$ cat src/rtl/board_io_conditioner.sv
// Board pin conditioner: synchronises and deglitches the SPI-side input pins,
// shapes the core interrupt into a PIRQ_n pulse and stretches an activity LED.
module board_io_conditioner #(
   parameter int              N_IN        = 4,
   parameter int              SYNC_STAGES = 2,
   parameter int              FILT_LEN    = 3,
   parameter logic [N_IN-1:0] RST_VAL     = {N_IN{1'b1}},
   parameter int              IRQ_MIN_CYC = 16,
   parameter int              IRQ_GAP     = 8,
   parameter int              ACT_CH      = 2,
   parameter int              ACT_W       = 22
) (
   input  logic            CLOCK_100,
   input  logic            RESET,
   input  logic [N_IN-1:0] pin_in,
   output logic [N_IN-1:0] pin_sync,
   output logic [N_IN-1:0] pin_rise,
   output logic [N_IN-1:0] pin_fall,
   input  logic            irq_req,
   output logic            irq_n_out,
   output logic            act_led
);

   localparam logic [3:0] FILT_LAST   = 4'(FILT_LEN - 1);
   localparam int         IRQ_CNT_MAX = (IRQ_MIN_CYC > IRQ_GAP) ? IRQ_MIN_CYC : IRQ_GAP;
   localparam int         IRQ_CW      = (IRQ_CNT_MAX > 1) ? $clog2(IRQ_CNT_MAX) : 1;
   localparam logic [IRQ_CW-1:0] MIN_LOAD = IRQ_CW'(IRQ_MIN_CYC - 1);
   localparam logic [IRQ_CW-1:0] GAP_LOAD = (IRQ_GAP > 0) ? IRQ_CW'(IRQ_GAP - 1) : '0;

   typedef enum logic [1:0] {IDLE, ACTIVE, GAP} irq_state_t;

   logic [N_IN-1:0] sync_q [SYNC_STAGES];
   logic [N_IN-1:0] sync_out;
   logic [3:0]      filt_cnt [N_IN];

   irq_state_t        state_q, state_d;
   logic [IRQ_CW-1:0] irq_cnt_q, irq_cnt_d;
   logic              req_q;

   logic [ACT_W-1:0]  led_cnt_q, led_cnt_d;

   // NOTE: every clocked process uses <= so all registers update from
   // pre-edge values, which makes the stage-to-stage shift order-independent.
   always_ff @(posedge CLOCK_100) begin
      if (RESET) begin
         for (int s = 0; s < SYNC_STAGES; s++) sync_q[s] <= RST_VAL;
      end else begin
         sync_q[0] <= pin_in;
         for (int s = 1; s < SYNC_STAGES; s++) sync_q[s] <= sync_q[s-1];
      end
   end

   assign sync_out = sync_q[SYNC_STAGES-1];

   // Strobes are set in the same edge that updates pin_sync, so they line up
   // with the first cycle the new level is visible.
   always_ff @(posedge CLOCK_100) begin
      if (RESET) begin
         pin_sync <= RST_VAL;
         pin_rise <= '0;
         pin_fall <= '0;
         for (int i = 0; i < N_IN; i++) filt_cnt[i] <= '0;
      end else begin
         for (int i = 0; i < N_IN; i++) begin
            pin_rise[i] <= 1'b0;
            pin_fall[i] <= 1'b0;
            if (sync_out[i] == pin_sync[i]) begin
               filt_cnt[i] <= '0;
            end else if (filt_cnt[i] == FILT_LAST) begin
               pin_sync[i] <= sync_out[i];
               pin_rise[i] <= sync_out[i];
               pin_fall[i] <= ~sync_out[i];
               filt_cnt[i] <= '0;
            end else begin
               filt_cnt[i] <= filt_cnt[i] + 4'd1;
            end
         end
      end
   end

   // NOTE: next-state values are defaulted to the current ones first so no
   // path through the case leaves them unassigned (no latches).
   always_comb begin
      state_d   = state_q;
      irq_cnt_d = irq_cnt_q;
      unique case (state_q)
         IDLE: begin
            if (irq_req) begin
               state_d   = ACTIVE;
               irq_cnt_d = MIN_LOAD;
            end
         end
         ACTIVE: begin
            // Release only after the request has been low for two samples,
            // so the pulse outlasts a long request by one cycle.
            if (irq_cnt_q != '0) begin
               irq_cnt_d = irq_cnt_q - IRQ_CW'(1);
            end else if (!irq_req && !req_q) begin
               if (IRQ_GAP == 0) begin
                  state_d = IDLE;
               end else begin
                  state_d   = GAP;
                  irq_cnt_d = GAP_LOAD;
               end
            end
         end
         GAP: begin
            if (irq_cnt_q != '0) irq_cnt_d = irq_cnt_q - IRQ_CW'(1);
            else                 state_d   = IDLE;
         end
         default: state_d = IDLE;
      endcase
   end

   always_ff @(posedge CLOCK_100) begin
      if (RESET) begin
         state_q   <= IDLE;
         irq_cnt_q <= '0;
         req_q     <= 1'b0;
         irq_n_out <= 1'b1;
      end else begin
         state_q   <= state_d;
         irq_cnt_q <= irq_cnt_d;
         req_q     <= irq_req;
         irq_n_out <= (state_q != ACTIVE);
      end
   end

   always_comb begin
      led_cnt_d = led_cnt_q;
      if (pin_fall[ACT_CH])       led_cnt_d = '1;
      else if (led_cnt_q != '0)   led_cnt_d = led_cnt_q - ACT_W'(1);
   end

   always_ff @(posedge CLOCK_100) begin
      if (RESET) begin
         led_cnt_q <= '0;
         act_led   <= 1'b0;
      end else begin
         led_cnt_q <= led_cnt_d;
         act_led   <= (led_cnt_d != '0);
      end
   end

endmodule

$ cat config.mk
export PLATFORM = ihp-sg13g2
export DESIGN_NAME = board_io_conditioner
export DESIGN_NICKNAME = d
export VERILOG_FILES = /design/src/rtl/board_io_conditioner.sv
export SDC_FILE = /design/constraint.sdc
export NUM_CORES = 1
export LEC_CHECK = 0
export ABC_CLOCK_PERIOD_IN_PS = 1400
export BUFFER_PORTS_ARGS = -buffer_cell sg13g2_buf_2
export CAP_MARGIN = 0
export CORE_UTILIZATION = 35
export CTS_BUF_LIST = sg13g2_buf_4 sg13g2_buf_8 sg13g2_buf_16
export DETAILED_ROUTE_END_ITERATION = 12
export GPL_TIMING_DRIVEN = 1
export HOLD_SLACK_MARGIN = 0.08
export PLACE_DENSITY_LB_ADDON = 0.1
export SLEW_MARGIN = 5
export SYNTH_ARGS = -nofsm -noshare
export SYNTH_HDL_FRONTEND = slang
export SYNTH_SLANG_ARGS = --single-unit
$ cat constraint.sdc
create_clock -name CLOCK_100 -period 1.4 [get_ports CLOCK_100]
set_input_delay 0.21 -clock CLOCK_100 [delete_from_list [all_inputs] [get_ports CLOCK_100]]
set_output_delay 0.21 -clock CLOCK_100 [all_outputs]
set_load 0.03 [all_outputs]
$ cat ihp-sg13g2_excerpts/config.mk
# Some lines of ihp-sg13g2/config.mk
# The design's config.mk overrides what is set with ?=.
export DONT_USE_CELLS += \
sg13g2_lgcp_1 \
sg13g2_sighold \
sg13g2_slgcp_1 \
sg13g2_dfrbp_2
export MIN_ROUTING_LAYER    ?= Metal2
export MAX_ROUTING_LAYER    ?= Metal5
$ cat ihp-sg13g2_excerpts/tech.lef
# Some lines of ihp-sg13g2/lef/sg13g2_tech.lef
LAYER Metal2
  TYPE ROUTING ;
  DIRECTION VERTICAL ;
  PITCH 0.48 ;
  WIDTH 0.20 ;
END Metal2
LAYER Metal3
  TYPE ROUTING ;
  DIRECTION HORIZONTAL ;
  PITCH 0.42 ;
  WIDTH 0.20 ;
END Metal3
LAYER Metal4
  TYPE ROUTING ;
  DIRECTION VERTICAL ;
  PITCH 0.48 ;
  WIDTH 0.20 ;
END Metal4
LAYER Metal5
  TYPE ROUTING ;
  DIRECTION HORIZONTAL ;
  PITCH 0.42 ;
  WIDTH 0.20 ;
END Metal5
# Some lines of ihp-sg13g2/lef/sg13g2_stdcell.lef
SITE CoreSite
  CLASS CORE ;
  SIZE 0.48 BY 3.78 ;
END CoreSite
$ cat ihp-sg13g2_excerpts/setRC.tcl
# Some lines of ihp-sg13g2/setRC.tcl
# kohm/um and pF/um, for estimates until the routed wires are extracted.
set_layer_rc -layer Metal2 -resistance 2.53519E-03 -capacitance 1.69121E-04
set_layer_rc -layer Metal3 -resistance 1.54329E-03 -capacitance 1.82832E-04
set_layer_rc -layer Metal4 -resistance 6.31424E-04 -capacitance 1.66454E-04
set_layer_rc -layer Metal5 -resistance 6.84051E-04 -capacitance 8.57431E-05
set_wire_rc -signal -resistance 2.07259E-03 -capacitance 1.73072E-04
set_wire_rc -clock -resistance 2.48603E-03 -capacitance 1.44812E-04
$ cat ihp-sg13g2_excerpts/cells.lib
/* An excerpt, not the whole library; the values are those that the flow read. It holds, for a
   selection of cell families, the type with the most total area after synthesis of the first run.
   It also covers part of the worst setup path after synthesis of the first run. Delay tables are
   given for some arcs of that path, cut to the rows and columns near its slews and loads. Where
   several tables fit an arc's edges, the slowest sets its delay; tables that set no delay on this
   path are left out. The other tables are samples, cut to their first index points. Everything else
   is left out. */
/* ihp-sg13g2/lib/sg13g2_stdcell_typ_1p20V_25C.lib */
library (sg13g2_stdcell_typ_1p20V_25C) {
  delay_model : table_lookup;
  capacitive_load_unit (1,pf);
  leakage_power_unit : "1pW";
  time_unit : "1ns";
  voltage_unit : "1V";
  nom_temperature : 25;
  nom_voltage : 1.2;
  operating_conditions (sg13g2_stdcell_typ_1p20V_25C) {
    process : 1;
    temperature : 25;
    voltage : 1.2;
  }
  lu_table_template (TIMING_DELAY_7x7ds1) {
    variable_1 : input_net_transition;
    variable_2 : total_output_net_capacitance;
  }
  power_lut_template (passive_POWER_7x1ds1) {
    variable_1 : input_transition_time;
  }
  cell (sg13g2_a21oi_1) {
    area : 9.072;
    cell_leakage_power : 114.477;
    pin (Y) {
      direction : "output";
      function : "!((A1*A2)+B1)";
      max_capacitance : 0.3;
    }
    pin (A1) {
      direction : "input";
      capacitance : 0.00301392;
      rise_capacitance : 0.00298592;
      fall_capacitance : 0.00304192;
    }
    pin (A2) {
      direction : "input";
      capacitance : 0.00304949;
      rise_capacitance : 0.00309582;
      fall_capacitance : 0.00300316;
    }
    pin (B1) {
      direction : "input";
      capacitance : 0.00287829;
      rise_capacitance : 0.0029488;
      fall_capacitance : 0.00280779;
    }
  }
  cell (sg13g2_buf_2) {
    area : 9.072;
    pin (X) {
      direction : "output";
      function : "A";
      max_capacitance : 0.6;
      timing () {
        related_pin : "A";
        timing_sense : positive_unate;
        timing_type : combinational;
        cell_fall (TIMING_DELAY_7x7ds1) {
          index_1 ("0.0186, 0.0966");
          index_2 ("0.001, 0.0468");
          values ( \
            "0.0610477, 0.122568", \
            "0.0973287, 0.160149" \
          );
        }
      }
    }
    pin (A) {
      direction : "input";
      capacitance : 0.00261926;
      rise_capacitance : 0.002663;
      fall_capacitance : 0.00257552;
    }
  }
  cell (sg13g2_dfrbpq_1) {
    area : 48.9888;
    cell_leakage_power : 510.516;
    pin (Q) {
      direction : "output";
      function : "IQ";
      max_capacitance : 0.3;
      timing () {
        related_pin : "CLK";
        timing_sense : non_unate;
        timing_type : rising_edge;
        cell_fall (TIMING_DELAY_7x7ds1) {
          index_1 ("0.0186, 0.0966");
          index_2 ("0.001, 0.0234");
          values ( \
            "0.154285, 0.209118", \
            "0.191894, 0.246853" \
          );
        }
      }
    }
    pin (CLK) {
      direction : "input";
      capacitance : 0.00276968;
      rise_capacitance : 0.00296935;
      fall_capacitance : 0.00253673;
      internal_power () {
        rise_power (passive_POWER_7x1ds1) {
          index_1 ("0.0186, 0.0966");
          values ( \
            "0.0110468, 0.0106605" \
          );
        }
      }
    }
    pin (D) {
      direction : "input";
      capacitance : 0.00141962;
      rise_capacitance : 0.00140953;
      fall_capacitance : 0.00142972;
    }
    pin (RESET_B) {
      direction : "input";
      capacitance : 0.00508666;
      rise_capacitance : 0.00509659;
      fall_capacitance : 0.00507838;
    }
    ff (IQ,IQN) {
      clear : "RESET_B'";
      clocked_on : "CLK";
      next_state : "D";
    }
  }
  cell (sg13g2_mux2_1) {
    area : 18.144;
    pin (X) {
      direction : "output";
      function : "(!S*A0)+(S*A1)";
      max_capacitance : 0.3;
      timing () {
        related_pin : "S";
        timing_sense : negative_unate;
        timing_type : combinational;
        when : "(A0 * !A1)";
        cell_fall (TIMING_DELAY_7x7ds1) {
          index_1 ("0.0186, 0.0966, 0.174");
          index_2 ("0.001, 0.0234, 0.039");
          values ( \
            "0.138607, 0.204684, 0.240811", \
            "0.171992, 0.237997, 0.274246", \
            "0.193266, 0.259153, 0.295551" \
          );
        }
      }
    }
    pin (A0) {
      direction : "input";
      capacitance : 0.00278055;
      rise_capacitance : 0.00282301;
      fall_capacitance : 0.00273808;
    }
    pin (A1) {
      direction : "input";
      capacitance : 0.00288461;
      rise_capacitance : 0.0029269;
      fall_capacitance : 0.00284232;
    }
    pin (S) {
      direction : "input";
      capacitance : 0.00505031;
      rise_capacitance : 0.00509659;
      fall_capacitance : 0.00500403;
    }
  }
  cell (sg13g2_nand3_1) {
    area : 9.072;
    pin (Y) {
      direction : "output";
      function : "!(A*B*C)";
      max_capacitance : 0.3;
      timing () {
        related_pin : "A";
        timing_sense : negative_unate;
        timing_type : combinational;
        cell_fall (TIMING_DELAY_7x7ds1) {
          index_1 ("0.174, 0.3294");
          index_2 ("0.001, 0.0234");
          values ( \
            "0.0856332, 0.252329", \
            "0.108146, 0.311207" \
          );
        }
      }
    }
    pin (A) {
      direction : "input";
      capacitance : 0.00287977;
      rise_capacitance : 0.00291574;
      fall_capacitance : 0.0028438;
    }
    pin (B) {
      direction : "input";
      capacitance : 0.00300949;
      rise_capacitance : 0.00311491;
      fall_capacitance : 0.00290407;
    }
    pin (C) {
      direction : "input";
      capacitance : 0.00297917;
      rise_capacitance : 0.00310025;
      fall_capacitance : 0.00285809;
    }
  }
  cell (sg13g2_nor2_1) {
    area : 7.2576;
    cell_leakage_power : 82.9235;
    pin (Y) {
      direction : "output";
      function : "!(A+B)";
      max_capacitance : 0.3;
      timing () {
        related_pin : "B";
        timing_sense : negative_unate;
        timing_type : combinational;
        cell_fall (TIMING_DELAY_7x7ds1) {
          index_1 ("0.0186, 0.0966");
          index_2 ("0.001, 0.0234");
          values ( \
            "0.0219387, 0.0737406", \
            "0.0431965, 0.119781" \
          );
        }
      }
    }
    pin (A) {
      direction : "input";
      capacitance : 0.00304068;
      rise_capacitance : 0.00301218;
      fall_capacitance : 0.00306918;
    }
    pin (B) {
      direction : "input";
      capacitance : 0.00291906;
      rise_capacitance : 0.00299277;
      fall_capacitance : 0.00284534;
    }
  }
  cell (sg13g2_nor4_2) {
    area : 21.7728;
    pin (Y) {
      direction : "output";
      function : "!(A+B+C+D)";
      max_capacitance : 0.6;
      timing () {
        related_pin : "A";
        timing_sense : negative_unate;
        timing_type : combinational;
        cell_rise (TIMING_DELAY_7x7ds1) {
          index_1 ("0.0186, 0.0966, 0.174");
          index_2 ("0.001, 0.0468, 0.078");
          values ( \
            "0.111204, 0.386114, 0.570494", \
            "0.13666, 0.41212, 0.597162", \
            "0.153314, 0.431654, 0.616906" \
          );
        }
      }
      timing () {
        related_pin : "B";
        timing_sense : negative_unate;
        timing_type : combinational;
        cell_rise (TIMING_DELAY_7x7ds1) {
          index_1 ("0.0186, 0.0966");
          index_2 ("0.001, 0.0468, 0.078");
          values ( \
            "0.106402, 0.381209, 0.565723", \
            "0.131772, 0.407908, 0.592791" \
          );
        }
      }
    }
    pin (A) {
      direction : "input";
      capacitance : 0.00575888;
      rise_capacitance : 0.00569235;
      fall_capacitance : 0.0058254;
    }
    pin (B) {
      direction : "input";
      capacitance : 0.00571716;
      rise_capacitance : 0.00569981;
      fall_capacitance : 0.0057345;
    }
    pin (C) {
      direction : "input";
      capacitance : 0.00567206;
      rise_capacitance : 0.00570015;
      fall_capacitance : 0.00564397;
    }
    pin (D) {
      direction : "input";
      capacitance : 0.00553397;
      rise_capacitance : 0.00571868;
      fall_capacitance : 0.00534926;
    }
  }
  cell (sg13g2_xor2_1) {
    area : 14.5152;
    cell_leakage_power : 184.817;
    pin (X) {
      direction : "output";
      function : "(A^B)";
      max_capacitance : 0.3;
    }
    pin (A) {
      direction : "input";
      capacitance : 0.00574527;
      rise_capacitance : 0.00581365;
      fall_capacitance : 0.00567688;
    }
    pin (B) {
      direction : "input";
      capacitance : 0.00513561;
      rise_capacitance : 0.00521677;
      fall_capacitance : 0.00505445;
    }
  }
}
### Word level (Yosys, flattened, before mapping)

Memory sizes are Yosys's and may differ from the RTL's.
Index checks and enable logic that the tools add are counted.

* register bits after elaboration: 43
* memory bits (writable): 24
* output and inout port bits: 14
* logic and storage cells: 160
* memories kept: 2

Memory list
* filt_cnt: words 4, bits a word 4, read ports 4, clocked after Yosys merged registers in 0, write ports 4, RTL line 34 `logic [3:0] filt_cnt [N_IN];`
* sync_q: words 2, bits a word 4, read ports 2, clocked after Yosys merged registers in 0, write ports 2, RTL line 32 `logic [N_IN-1:0] sync_q [SYNC_STAGES];`

* add/sub/neg operators: 6
* eq/ne operators: 17
* muxes and demuxes: 73
* bitwise gates (word level): 26
* reduce and logical (&&, ||, !) cells: 18

Operators by type and width (count)
* two-way mux 4 bit: 18
* two-way mux 1 bit: 47
* two-way mux 22 bit: 2
* nonzero test 22 bit: 2
* subtractor 22 x 1 -> 22 bit, second input constant: 1
* adder 4 x 1 -> 4 bit, second input constant: 4
* equality test 4 x 2 -> 1 bit, second input constant: 4
* OR 1 bit: 14
* inverter 1 bit: 12
* case mux 4 bit (3 select lines): 1
* OR reduction 3 bit: 4
* != test 2 bit, second input constant: 5
* two-way mux 2 bit: 4
* AND reduction 2 bit: 4
* AND reduction 4 bit: 2
* case mux 2 bit (3 select lines): 1
* equality test 1 bit: 4
* nonzero test 4 bit: 1
* subtractor 4 x 1 -> 4 bit, second input constant: 1
* != test 3 bit, second input constant: 1
* nonzero test 3 bit: 1
* equality test 2 x 1 -> 1 bit, second input constant: 1
* equality test 2 bit, second input constant: 1
* zero test 1 bit: 2
* other kinds (3): 3

### Depth between registers and ports, before layout

Gate-level depths: netlist of the first run.

* word-level depth: 7
* mapped depth: 8
* gate-level depth less buffers: 6

### Worst setup path after synthesis of the first run

No wires, ideal clock.

* path type: register to register
* from: register led_cnt_q[0]
* to: register led_cnt_q[20]
* library setup time: 124 ps
* data arrival time: 1105 ps
* required time: 1276 ps
* path slack: 172 ps
* stages on the path, launching flop included: 8
* clock period less this slack: 1228 ps
* cell sequence: dfrbpq_1 > nor4_2 > nand3_1 > buf_2 > nor4_2 > mux2_1 > nor2_1 > nor2_1

* longest elaborated chain between the ends: 3
* elaborated cells on any way between the ends: 4

RTL lines
* from (decl): RTL line 40 `logic [ACT_W-1:0] led_cnt_q, led_cnt_d;`
* from (signal assigned): RTL line 140 `led_cnt_q <= led_cnt_d;`
* subtractor 22 x 1 -> 22 bit / nonzero test 22 bit (equally long branches): RTL line 132 `else if (led_cnt_q != '0) led_cnt_d = led_cnt_q - ACT_W'(1);`
* two-way mux 22 bit (*): RTL line 132
* two-way mux 22 bit (*): RTL line 131 `if (pin_fall[ACT_CH]) led_cnt_d = '1;`

Every way passes the cells marked *; elsewhere a longest branch is shown, timed or not.
A chain may end at the register's enable or synchronous reset.

### Worst setup path after layout of the first run

* from: register led_cnt_q[15]
* to: register led_cnt_q[2]

* longest elaborated chain between the ends: 3

RTL lines (RTL line)
* nonzero test 22 bit: 132
* two-way mux 22 bit: 132
* two-way mux 22 bit: 131

Every way passes these cells.

### The excerpt's cells in the synthesized netlist of the first run

Cells by type
* dfrbpq_1: count 67, total area 3282.2 sq um
* nor2_1: count 50, total area 362.9 sq um
* a21oi_1: count 32, total area 290.3 sq um
* xor2_1: count 19, total area 275.8 sq um
* nor4_2: count 3, total area 65.3 sq um
* nand3_1: count 7, total area 63.5 sq um
* buf_2: count 4, total area 36.3 sq um
* mux2_1: count 2, total area 36.3 sq um
* other types (19): count 133, total area 1257.3 sq um
* total: count 317, total area 5670.0 sq um

### Worst setup path after synthesis of the first run, arc by arc

No wires, ideal clock.

* path type: register to register
* clock arrival at the launching flip-flop: 0.0000 ns

Arc by arc
* dfrbpq_1: arc CLK to Q, transitions rise to fall, input transition 0.0000 ns, load 0.0206 pF, arc delay 0.1932 ns, output arrival 0.1932 ns
* nor4_2: arc A to Y, transitions fall to rise, input transition 0.0706 ns, load 0.0171 pF, arc delay 0.2250 ns, output arrival 0.4181 ns
* nand3_1: arc A to Y, transitions rise to fall, input transition 0.2045 ns, load 0.0026 pF, arc delay 0.1023 ns, output arrival 0.5204 ns
* buf_2: arc A to X, transitions fall to fall, input transition 0.0776 ns, load 0.0276 pF, arc delay 0.1248 ns, output arrival 0.6452 ns
* nor4_2: arc B to Y, transitions fall to rise, input transition 0.0554 ns, load 0.0113 pF, arc delay 0.1805 ns, output arrival 0.8257 ns
* mux2_1: arc S to X, transitions rise to fall, input transition 0.1586 ns, load 0.0028 pF, arc delay 0.1944 ns, output arrival 1.0202 ns
* nor2_1: arc B to Y, transitions fall to rise, input transition 0.0351 ns, load 0.0030 pF, arc delay 0.0523 ns, output arrival 1.0725 ns
* nor2_1: arc B to Y, transitions rise to fall, input transition 0.0516 ns, load 0.0014 pF, arc delay 0.0321 ns, output arrival 1.1046 ns

* data arrival time: 1.1046 ns
* required time: 1.2762 ns
* path slack: 0.1716 ns

==> metrics.txt, run 1 <==
final setup violation count 0; Die Y roughly 160 um; WL/cell about 18 um; Remaining Overflow, GRT 0; cts bufs inserted 17; crit-path most repeated cell buf_1; WS Path Type flop to flop; Worst-Margin Slew roughly 0.33 ns; max_slew headroom 87.0%; die area roughly 26000 um^2; Iter 0 DRT Violations 94; Setup TNS Final 0 ns; Layout Skew just under 0.005 ns; CP arrival ~1.6 ns; synthesized area roughly 5700 um^2; post-synthesis mux area share less than 1%; largest family of logic cells by synthesized area simple AND/OR/NAND/NOR gates; crit-path max FO 7; DRT antenna net count 0; min Tclk post-route roughly 1.3 ns; CTS H-tree depth 4; Final #Nets roughly 450; Die X-Extent approximately 160 um; CP Launch Type flop; max-cap viol count 0; proportion of layout cells with a drive suffix above 1 about 9.8%; compound-cell area share of the yosys netlist just under 8%; CP Cell Sequence or4_1 > nor3_1 > nand3b_1 > buf_1 > buf_1 > a21oi_1 > nor2_1; CTS Sinks 67; latest clock arrival within the worst-skew pair around 0.45 ns; syn avg cell area approximately 18 um^2; area of the multi-input gates 2190 um^2; initial antenna violation count 0; fillers 957; first-pass GRT wire length ~13 mm; number of unique standard cell types used by synthesis 27; Worst-path clk slew around 0.030 ns; Gate Count Post-Synth approximately 320; synth top area cells dfrbpq_1 (58%), nor2_1 (6.4%), a21oi_1 (5.1%); static leakage approximately 0.57 uW; clk root buf buf_4; sequential-to-total area share from yosys stat between 50 and 60%; TAP cells 0; core box area 15800 um^2; crit-path leading delay family simple AND/OR/NAND/NOR gates; via count between 2000 and 2500; PD cells roughly 900 nW/um^2; Yosys top cell by area dfrbpq_1; RSZ-0062 raised after global routing false; number of global-route vias before repair ~2400; Ant. Diodes 0; post-synth top area share between 50% and 60%; slowest CP cell dfrbpq_1; CTS tree built; simple logic cell fraction of the synthesized area 22.9%; worst reg2reg setup slack 0.13 ns; Yosys reg bits 67; IO buf count 20; status finished, violations left; crit share post-route a little over 90%; Tot Pwr 6550 uW; max-fanout violation count 1; max-slew violations 0; failing checks fanout limit; Max Clk Rate 0.789 GHz; VDD IR max approximately 6.4 mV; pin count of the biggest net entering global routing 17; DR pass1 iterations 4; required time of the critical path ~1.7 ns; crit path buf inv count 2; CTS Buffer Depth 2; slowest stage delay, CP about 0.23 ns; Detailed Place HPWL about 5.7 mm; Hold Fails Final Rpt 0; drt drc 0; area grow syn2layout 28.9%; endpoint class of the critical path flop; Placer Congestion approximately 0.47; Yosys Warn Count 1; via/cell ratio between 5 and 6; Initial Util between 30% and 40%; GRT Total Usage under 10%; drt total wl just under 8 mm; register area roughly 3300 um^2; Rows 33; io pins 21; worst hold path type flop to flop; XOR/XNOR share of the synthesized area 7.17%
## final timing paths
check / cells past startpoint / endpoint / startpoint
max: 7 / led_cnt_q[2] / led_cnt_q[15]
min: 1 / sync_q[0][4] / sync_q[0][0]
max reg2reg: 7 / led_cnt_q[2] / led_cnt_q[15]
min reg2reg: 1 / sync_q[0][4] / sync_q[0][0]
## power by group
part           internal (uW)  total, uW  switching, uW
combinational            522       1080            555
sequential              2860       3000            141
clock                   1770       2470            699
total                   5150       6550           1390
## repair_timing
| item | in CTS | in global routing |
|---|---|---|
| hold endpoints to repair | 19 | 0 |
| setup endpoints to repair | 0 | 6 |
| setup buffers | 0 | 1 |
| hold buffers | 7 | 0 |
| resized for setup | 0 | 3 |
## cell families (layout without fill, tap and decap cells)
logic type | count (synthesis) | after routing
multiplexers | 2 | 2
AO/OA/AOI/OAI | 48 | 48
other | 1 | 67
flip-flops | 67 | 67
buffers and inverters | 27 | 93
XOR/XNOR | 28 | 28
AND/OR/NAND/NOR | 144 | 144
## state kept, by name, indices dropped and copies added (netlist names)
register	cells
filt_cnt	16
irq_n_out	1
pin_fall	4
pin_sync	4
state_q	2
led_cnt_q	22
pin_rise	4
irq_cnt_q	4
act_led	1
sync_q	8
req_q	1
## synthesized netlist by cell type
library cell	count
xor2_1	19
buf_8	1
or3_1	1
buf_2	4
nand3_1	7
nor2b_1	3
tiehi	1
buf_4	1
o21ai_1	15
nor3_1	21
xnor2_1	9
and2_1	2
a22oi_1	1
nand2b_1	15
nand2_1	12
dfrbpq_1	67
buf_1	8
nand4_1	2
nor2_1	50
nor4_2	3
mux2_1	2
nand3b_1	2
nor4_1	4
or4_1	8
a21oi_1	32
inv_1	13
or2_1	14
## layout by cell type, fill, tap and decap left out
cell,synthesis,final
a22oi_1,1,1
nor2b_1,3,3
inv_1,13,26
nor4_2,3,4
o21ai_1,15,15
nand4_1,2,2
tiehi,1,67
buf_2,4,23
buf_16,0,16
dfrbpq_1,67,67
dlygate4sd3_1,0,7
nand2b_1,15,15
nor3_1,21,21
mux2_1,2,2
xor2_1,19,19
a21oi_1,32,32
nand2_1,12,12
nor4_1,4,3
buf_4,1,1
nand3_1,7,7
xnor2_1,9,9
buf_1,8,20
or4_1,8,8
nand3b_1,2,2
and2_1,2,2
or3_1,1,1
nor2_1,50,50
or2_1,14,14
## metal layers
metal / vias up / GRT usage, % / routed length, um
Metal5: - / 0 / 5
Metal4: 2 / 0 / 18
Metal3: 8 / 7.18 / 3410
Metal2: 942 / 11.2 / 4490
Metal1: 1300 / - / -
## area by class of cell
type / count / share of cell area [%]
sequential: 67 / 44.9
multi-input combinational: 222 / 29.9
clock buffer: 17 / 10.1
tie: 67 / 6.66
timing repair buffer: 50 / 6.41
clock inverter: 13 / 0.968
inverter: 13 / 0.968
## metrics by stage
step	utilization, %	worst slack (ns)	instances	area, um^2	hold slack [ns]
2_1_floorplan	-	0.172	383	6150	0.261
3_3_place_gp	40.2	0.133	411	6360	0.268
3_5_place_dp	40.2	0.124	411	6360	0.272
4_1_cts	46.1	0.115	448	7280	0.267
5_1_grt	46.2	0.00824	449	7310	0.269
6_report	46.2	0.132	449	7310	0.283
Note: power is estimated with default switching activity, not from simulation.
==> run 2: changes to the inputs <==
ABC_CLOCK_PERIOD_IN_PS = 1500   (was 1400)
REMOVE_ABC_BUFFERS = 1   (was not set)
clock period = 1.5 ns   (was 1.4 ns; I/O delays follow)
==> run 2 against run 1 <==
The flow still finishes with violations (fanout limit). Highest routed layer is now Metal4. Routed wire length down 0.59%. Cell area down 0.67%. Sequential share of layout area up 0.30 points. Total power down 7.0%. Critical path type unchanged.
==> metrics.txt, run 2 (synthesized netlist as in run 1, its figures left out) <==
IO buf count 20 (unchanged); CP Launch Type flop; clock power share 37.7% (about the same); Remaining Overflow, GRT 0 (unchanged); via count 2236 (-0.71%); area grow syn2layout 28.0%; Post-DP Area 6360 um^2 (about the same); via/cell ratio 5.02 (+0.18%); Die Y 162 um (unchanged); CP arrival 1.67 ns (+0.07 ns); Iter 0 DRT Violations 88 (-6.4%); max_slew headroom 87.0% (about the same); latest clock arrival within the worst-skew pair 0.45 ns (about the same); Combinational Power Share 16.4% (about the same); VDD IR max 9.03 mV (+41%); endpoint class of the critical path flop; first-pass GRT wire length 13.3 mm (-0.54%); TAP cells 0 (unchanged); GRT Total Usage 4.44% (-0.053 points); initial antenna violation count 0 (unchanged); min Tclk post-route 1.34 ns (+0.0724 ns); cell-internal power 4800 uW (-6.8%); RSZ-0062 raised after global routing false; max reg flops 22 (unchanged); max-fanout violation count 1 (unchanged); io pins 21 (unchanged); Non-Filler Instances 445 (-0.89%); status finished, violations left; crit share post-route 89.4% (-1.2 points); CTS Sinks 67 (unchanged); Post-CTS Setup Bufs 0 (unchanged); PD cells 840 nW/um^2 (-6.3%); Setup TNS Final 0 ns (unchanged); max-slew violations 0 (unchanged); PostCTS Resize Cnt 0 (unchanged); cts bufs inserted 17 (unchanged); core box area 15800 um^2 (unchanged); pre-CTS setup slack 0.172 ns (+0.0477 ns); share of power burned in registers 46.0% (+0.2 points); CTS Hold Buffers Added 5 (-2); worst hold path type input pin to flop; static leakage 0.579 uW (+1.7%); clk root buf buf_4; WS Path Type flop to flop; fillers 923 (-3.6%); Placer Congestion 0.456 (-3.5%); Final Worst Setup Slack 0.160 ns (+0.0276 ns); Die X-Extent 162 um (unchanged); commonest non-fill, non-tap cells in the layout dfrbpq_1 (67), tiehi (67), nor2_1 (50); DRT antenna net count 0 (unchanged); Ant. Diodes 0 (unchanged); Layout Skew 0.00580 ns (+0.000894 ns); crit-path max FO 5 (-2); CTS Buffer Depth 2 (unchanged); max-cap viol count 0 (unchanged); register name with the most flops led_cnt_q; Worst-path clk slew 0.03 ns (about the same); Detailed Place HPWL 5.68 mm (-0.13%); CTS tree built; pin count of the biggest net entering global routing 17 (unchanged); number of global-route vias before repair 2318 (-1.4%); Switch Pwr 1290 uW (-7.6%); DR pass1 iterations 4 (unchanged); required time of the critical path 1.83 ns (+0.09 ns); top flop regs led_cnt_q (22), filt_cnt (16), sync_q (8); Rows 33 (unchanged); Max Clk Rate 0.746 GHz (-5.4%); Final #Nets 441 (-0.90%); drt total wl 7.87 mm (-0.59%); die area 26300 um^2 (unchanged); Finished Cell Area 7260 um^2 (-0.67%); switch share 21.1% (-0.14 points); Initial Util 35.9% (unchanged); Worst-Margin Slew 0.326 ns (-0.000647 ns); final setup violation count 0 (unchanged); Hold Fails Final Rpt 0 (unchanged); placed insts 410 (-0.24%); proportion of layout cells with a drive suffix above 1 9.44% (-0.36 points); CTS H-tree depth 4 (unchanged); WL/cell 17.7 um (+0.30%); failing checks fanout limit; drt drc 0 (unchanged)
==> run 2: cell types whose count changed in the layout (fill, tap and decap cells not counted), sizes merged <==
cell	change
buf	-2
dlygate4sd3	-2
==> run 2: stage by stage <==
stage	util [%]	hold slack, ns	power (uW)
detailed placement	40.3	0.270	3810
global placement	40.3	0.269	3810
finish	45.9	0.116	6090
CTS	45.9	0.108	6160
floorplan	-	0.261	3550
global route	45.9	0.122	6390
==> run 2: final timing paths <==
check	start	end	slack, ns	depth (start not counted)
max	led_cnt_q[0]	led_cnt_q[13]	0.16	7
min	RESET	sync_q[0][5]	0.12	3
min reg2reg	sync_q[0][4]	pin_fall[0]	0.28	1
max reg2reg	led_cnt_q[0]	led_cnt_q[13]	0.16	7
==> run 2: per-layer routing <==
metal | GRT usage, % | wire length [um] | vias up
Metal5 | 0 | 0 | -
Metal4 | 0 | 84 | 0
Metal3 | 7.15 | 3420 | 15
Metal2 | 11.0 | 4370 | 927
Metal1 | - | - | 1294
==> run 2: worst max-delay path, cell delays in order (launching register included) <==
cell,delay [ns]
dfrbpq_1,0.22
nor4_2,0.18
nand3_1,0.25
buf_1,0.16
nor4_1,0.14
xor2_1,0.14
a21oi_1,0.07
nor2_1,0.06
==> run 2: power groups by stage <==
stage	clock network (uW)	registers [uW]	logic (uW)
5_1_grt	2430	2820	1130
6_report	2290	2800	998
4_1_cts	2360	2800	997
3_3_place_gp	0	2820	986
2_1_floorplan	0	2810	738
3_5_place_dp	0	2830	983
==> run 2: layout make-up <==
class | count | area (um^2) | area share [%]
clock inverters | 13 | 70.8 | 0.975
repair buffers | 46 | 430 | 5.93
flip-flops and latches | 67 | 3280 | 45.2
multi-input cells | 222 | 2180 | 30.0
inverters | 13 | 70.8 | 0.975
tie cells | 67 | 486 | 6.70
clock buffers | 17 | 740 | 10.2
==> run 3: changes to the inputs <==
CORE_ASPECT_RATIO = 2   (was not set)
==> run 3 against run 2 <==
The flow still finishes with violations (fanout limit). Cell count decreased by 0.67%. Worst setup slack got worse by 0.0085 ns. Sequential power is essentially flat. Via count down 0.63%. Global-route usage rose by 0.55 points. Sequential cell count is the same. Clock power hardly changed. Register-to-register slack barely moved. Non-clock buffer count shrank 3. Critical path type unchanged. Largest power group unchanged.
==> metrics.txt, run 3 (synthesized netlist as in run 1, its figures left out) <==
CP Launch Type flop; initial antenna violation count 0 (unchanged); GRT Total Usage 4.99% (+0.55 points); crit path buf inv count 1 (unchanged); CP Cell Sequence nor4_2 > nand4_1 > buf_1 > nor2_1 > xor2_1 > o21ai_1 > a21oi_1; fillers 966 (+4.7%); PD cells 844 nW/um^2 (+0.52%); DR pass1 iterations 4 (unchanged); via count 2222 (-0.63%); area grow syn2layout 27.1%; max-cap viol count 0 (unchanged); min Tclk post-route 1.35 ns (+0.00851 ns); Placer Congestion 0.463 (+1.6%); endpoint class of the critical path flop; required time of the critical path 1.67 ns (-0.16 ns); slowest CP cell dfrbpq_1; commonest non-fill, non-tap cells in the layout dfrbpq_1 (67), tiehi (67), nor2_1 (50); max_slew headroom 90.7% (+3.7 points); register name with the most flops led_cnt_q; Max Clk Rate 0.741 GHz (-0.63%); CTS H-tree depth 4 (unchanged); area of the multi-input gates 2180 um^2 (unchanged); cts bufs inserted 17 (unchanged); die area 26900 um^2 (+2.1%); drt drc 0 (unchanged); slowest stage delay, CP 0.25 ns (about the same); CTS Sinks 67 (unchanged); latest clock arrival within the worst-skew pair 0.29 ns (-0.16 ns); placed insts 410 (unchanged); crit-path max FO 6 (+1); Rows 47 (+42%); top flop regs led_cnt_q (22), filt_cnt (16), sync_q (8); io pins 21 (unchanged); Remaining Overflow, GRT 0 (unchanged); CTS Buffer Depth 2 (unchanged); Final #Nets 438 (-0.68%); max-fanout violation count 1 (unchanged); cell-internal power 4760 uW (-0.91%); CP arrival 1.52 ns (-0.15 ns); switch share 21.7% (+0.57 points); Ant. Diodes 0 (unchanged); Setup TNS Final 0 ns (unchanged); core box area 15900 um^2 (+0.34%); Hold Fails Final Rpt 0 (unchanged); VDD IR max 5.57 mV (-38%); Worst-path clk slew 0.03 ns (about the same); Routed Metal2 length 5.72 mm (+31%); status finished, violations left; DRT antenna net count 0 (unchanged); Die X-Extent 125 um (-23%); max reg flops 22 (unchanged); TAP cells 0 (unchanged); crit-path leading delay family simple AND/OR/NAND/NOR gates; first-pass GRT wire length 14.1 mm (+5.9%); via/cell ratio 5.03 (about the same); Post-CTS Setup Bufs 0 (unchanged); Detailed Place HPWL 6.62 mm (+17%); RSZ-0062 raised after global routing false; drt total wl 8.72 mm (+11%); share of power burned in registers 46.2% (+0.2 points); static leakage 0.575 uW (-0.67%); clock power share 37.1% (-0.6 points); Switch Pwr 1320 uW (+2.5%); Metal3 routed WL 2.83 mm (-17%); failing checks fanout limit; Metal4 WL 170 um (+100%); Non-Filler Instances 442 (-0.67%); WL/cell 19.7 um (+11%); WS Path Type flop to flop; Iter 0 DRT Violations 86 (-2.3%); Initial Util 35.7% (-0.12 points); proportion of layout cells with a drive suffix above 1 9.50% (+0.064 points); Worst-Margin Slew 0.233 ns (-0.0934 ns); worst hold path type input pin to flop; CTS tree built; Layout Skew 0.00725 ns (+0.00145 ns); Combinational Power Share 16.7% (+0.3 points); final setup violation count 0 (unchanged); Die Y 215 um (+32%); IO buf count 20 (unchanged); max-slew violations 0 (unchanged); clk root buf buf_8; register area 3280 um^2 (unchanged); crit share post-route 89.9% (+0.57 points); pin count of the biggest net entering global routing 17 (unchanged); number of global-route vias before repair 2285 (-1.4%)
-- run 3: cell count changes in the layout (fill, tap and decap cells not counted), sizes merged --
cell         before  now
dlygate4sd3       5    2
-- run 3: per-stage QoR --
stage / util [%] / setup WS [ns] / hold WS (ns) / power [uW] / instance area, um^2
after floorplan: - / 0.00451 / 0.261 / 3550 / 6020
after global placement: 40.0 / 0.182 / 0.272 / 3830 / 6350
after detailed placement: 40.0 / 0.147 / 0.273 / 3830 / 6350
after CTS: 45.3 / 0.143 / 0.0841 / 6130 / 7190
after global routing: 45.4 / 0.0175 / 0.0804 / 6360 / 7210
final: 45.4 / 0.151 / 0.0967 / 6080 / 7210
-- run 3: cell type report --
type | count | area share (%)
timing repair buffer | 43 | 5.14
clock buffer | 17 | 10.4
tie | 67 | 6.75
multi-input combinational | 222 | 30.2
sequential | 67 | 45.5
clock inverter | 13 | 0.982
inverter | 13 | 0.982
-- run 3: worst reg2reg max path: cells and delay by family (launching register included) --
family          cells  stage delay, ns
compound gates      2            0.18
flops               1            0.25
simple gates        3            0.46
xor+xnor            1            0.19
buf+inv             1            0.15
-- run 3: worst paths after layout --
check | from | to | cells past startpoint | slack (ns)
max | led_cnt_q[10] | act_led | 7 | 0.15
min | pin_in[2] | sync_q[0][2] | 2 | 0.1
max reg2reg | led_cnt_q[10] | act_led | 7 | 0.15
min reg2reg | sync_q[0][3] | sync_q[0][7] | 1 | 0.28
-- run 3: power by group through the flow --
| stage | registers, uW | logic, uW | clock network [uW] |
|---|---|---|---|
| 2_1_floorplan | 2810 | 738 | 0 |
| 3_3_place_gp | 2830 | 996 | 0 |
| 3_5_place_dp | 2830 | 999 | 0 |
| 4_1_cts | 2810 | 1010 | 2310 |
| 5_1_grt | 2830 | 1140 | 2390 |
| 6_report | 2810 | 1010 | 2260 |
-- run 3: routing by layer --
metal / up-vias / global-route usage (%) / part of all wire (%)
Metal5: - / 0 / 0
Metal1: 1292 / - / -
Metal2: 896 / 15.0 / 66
Metal4: 0 / 0.108 / 2.0
Metal3: 34 / 6.09 / 32
-- run 3: repair_timing --
action	in CTS	in global routing
endpoints found under the setup margin	0	1
endpoints found under the hold margin	1	1
hold buffers	1	1
resized for setup	0	1
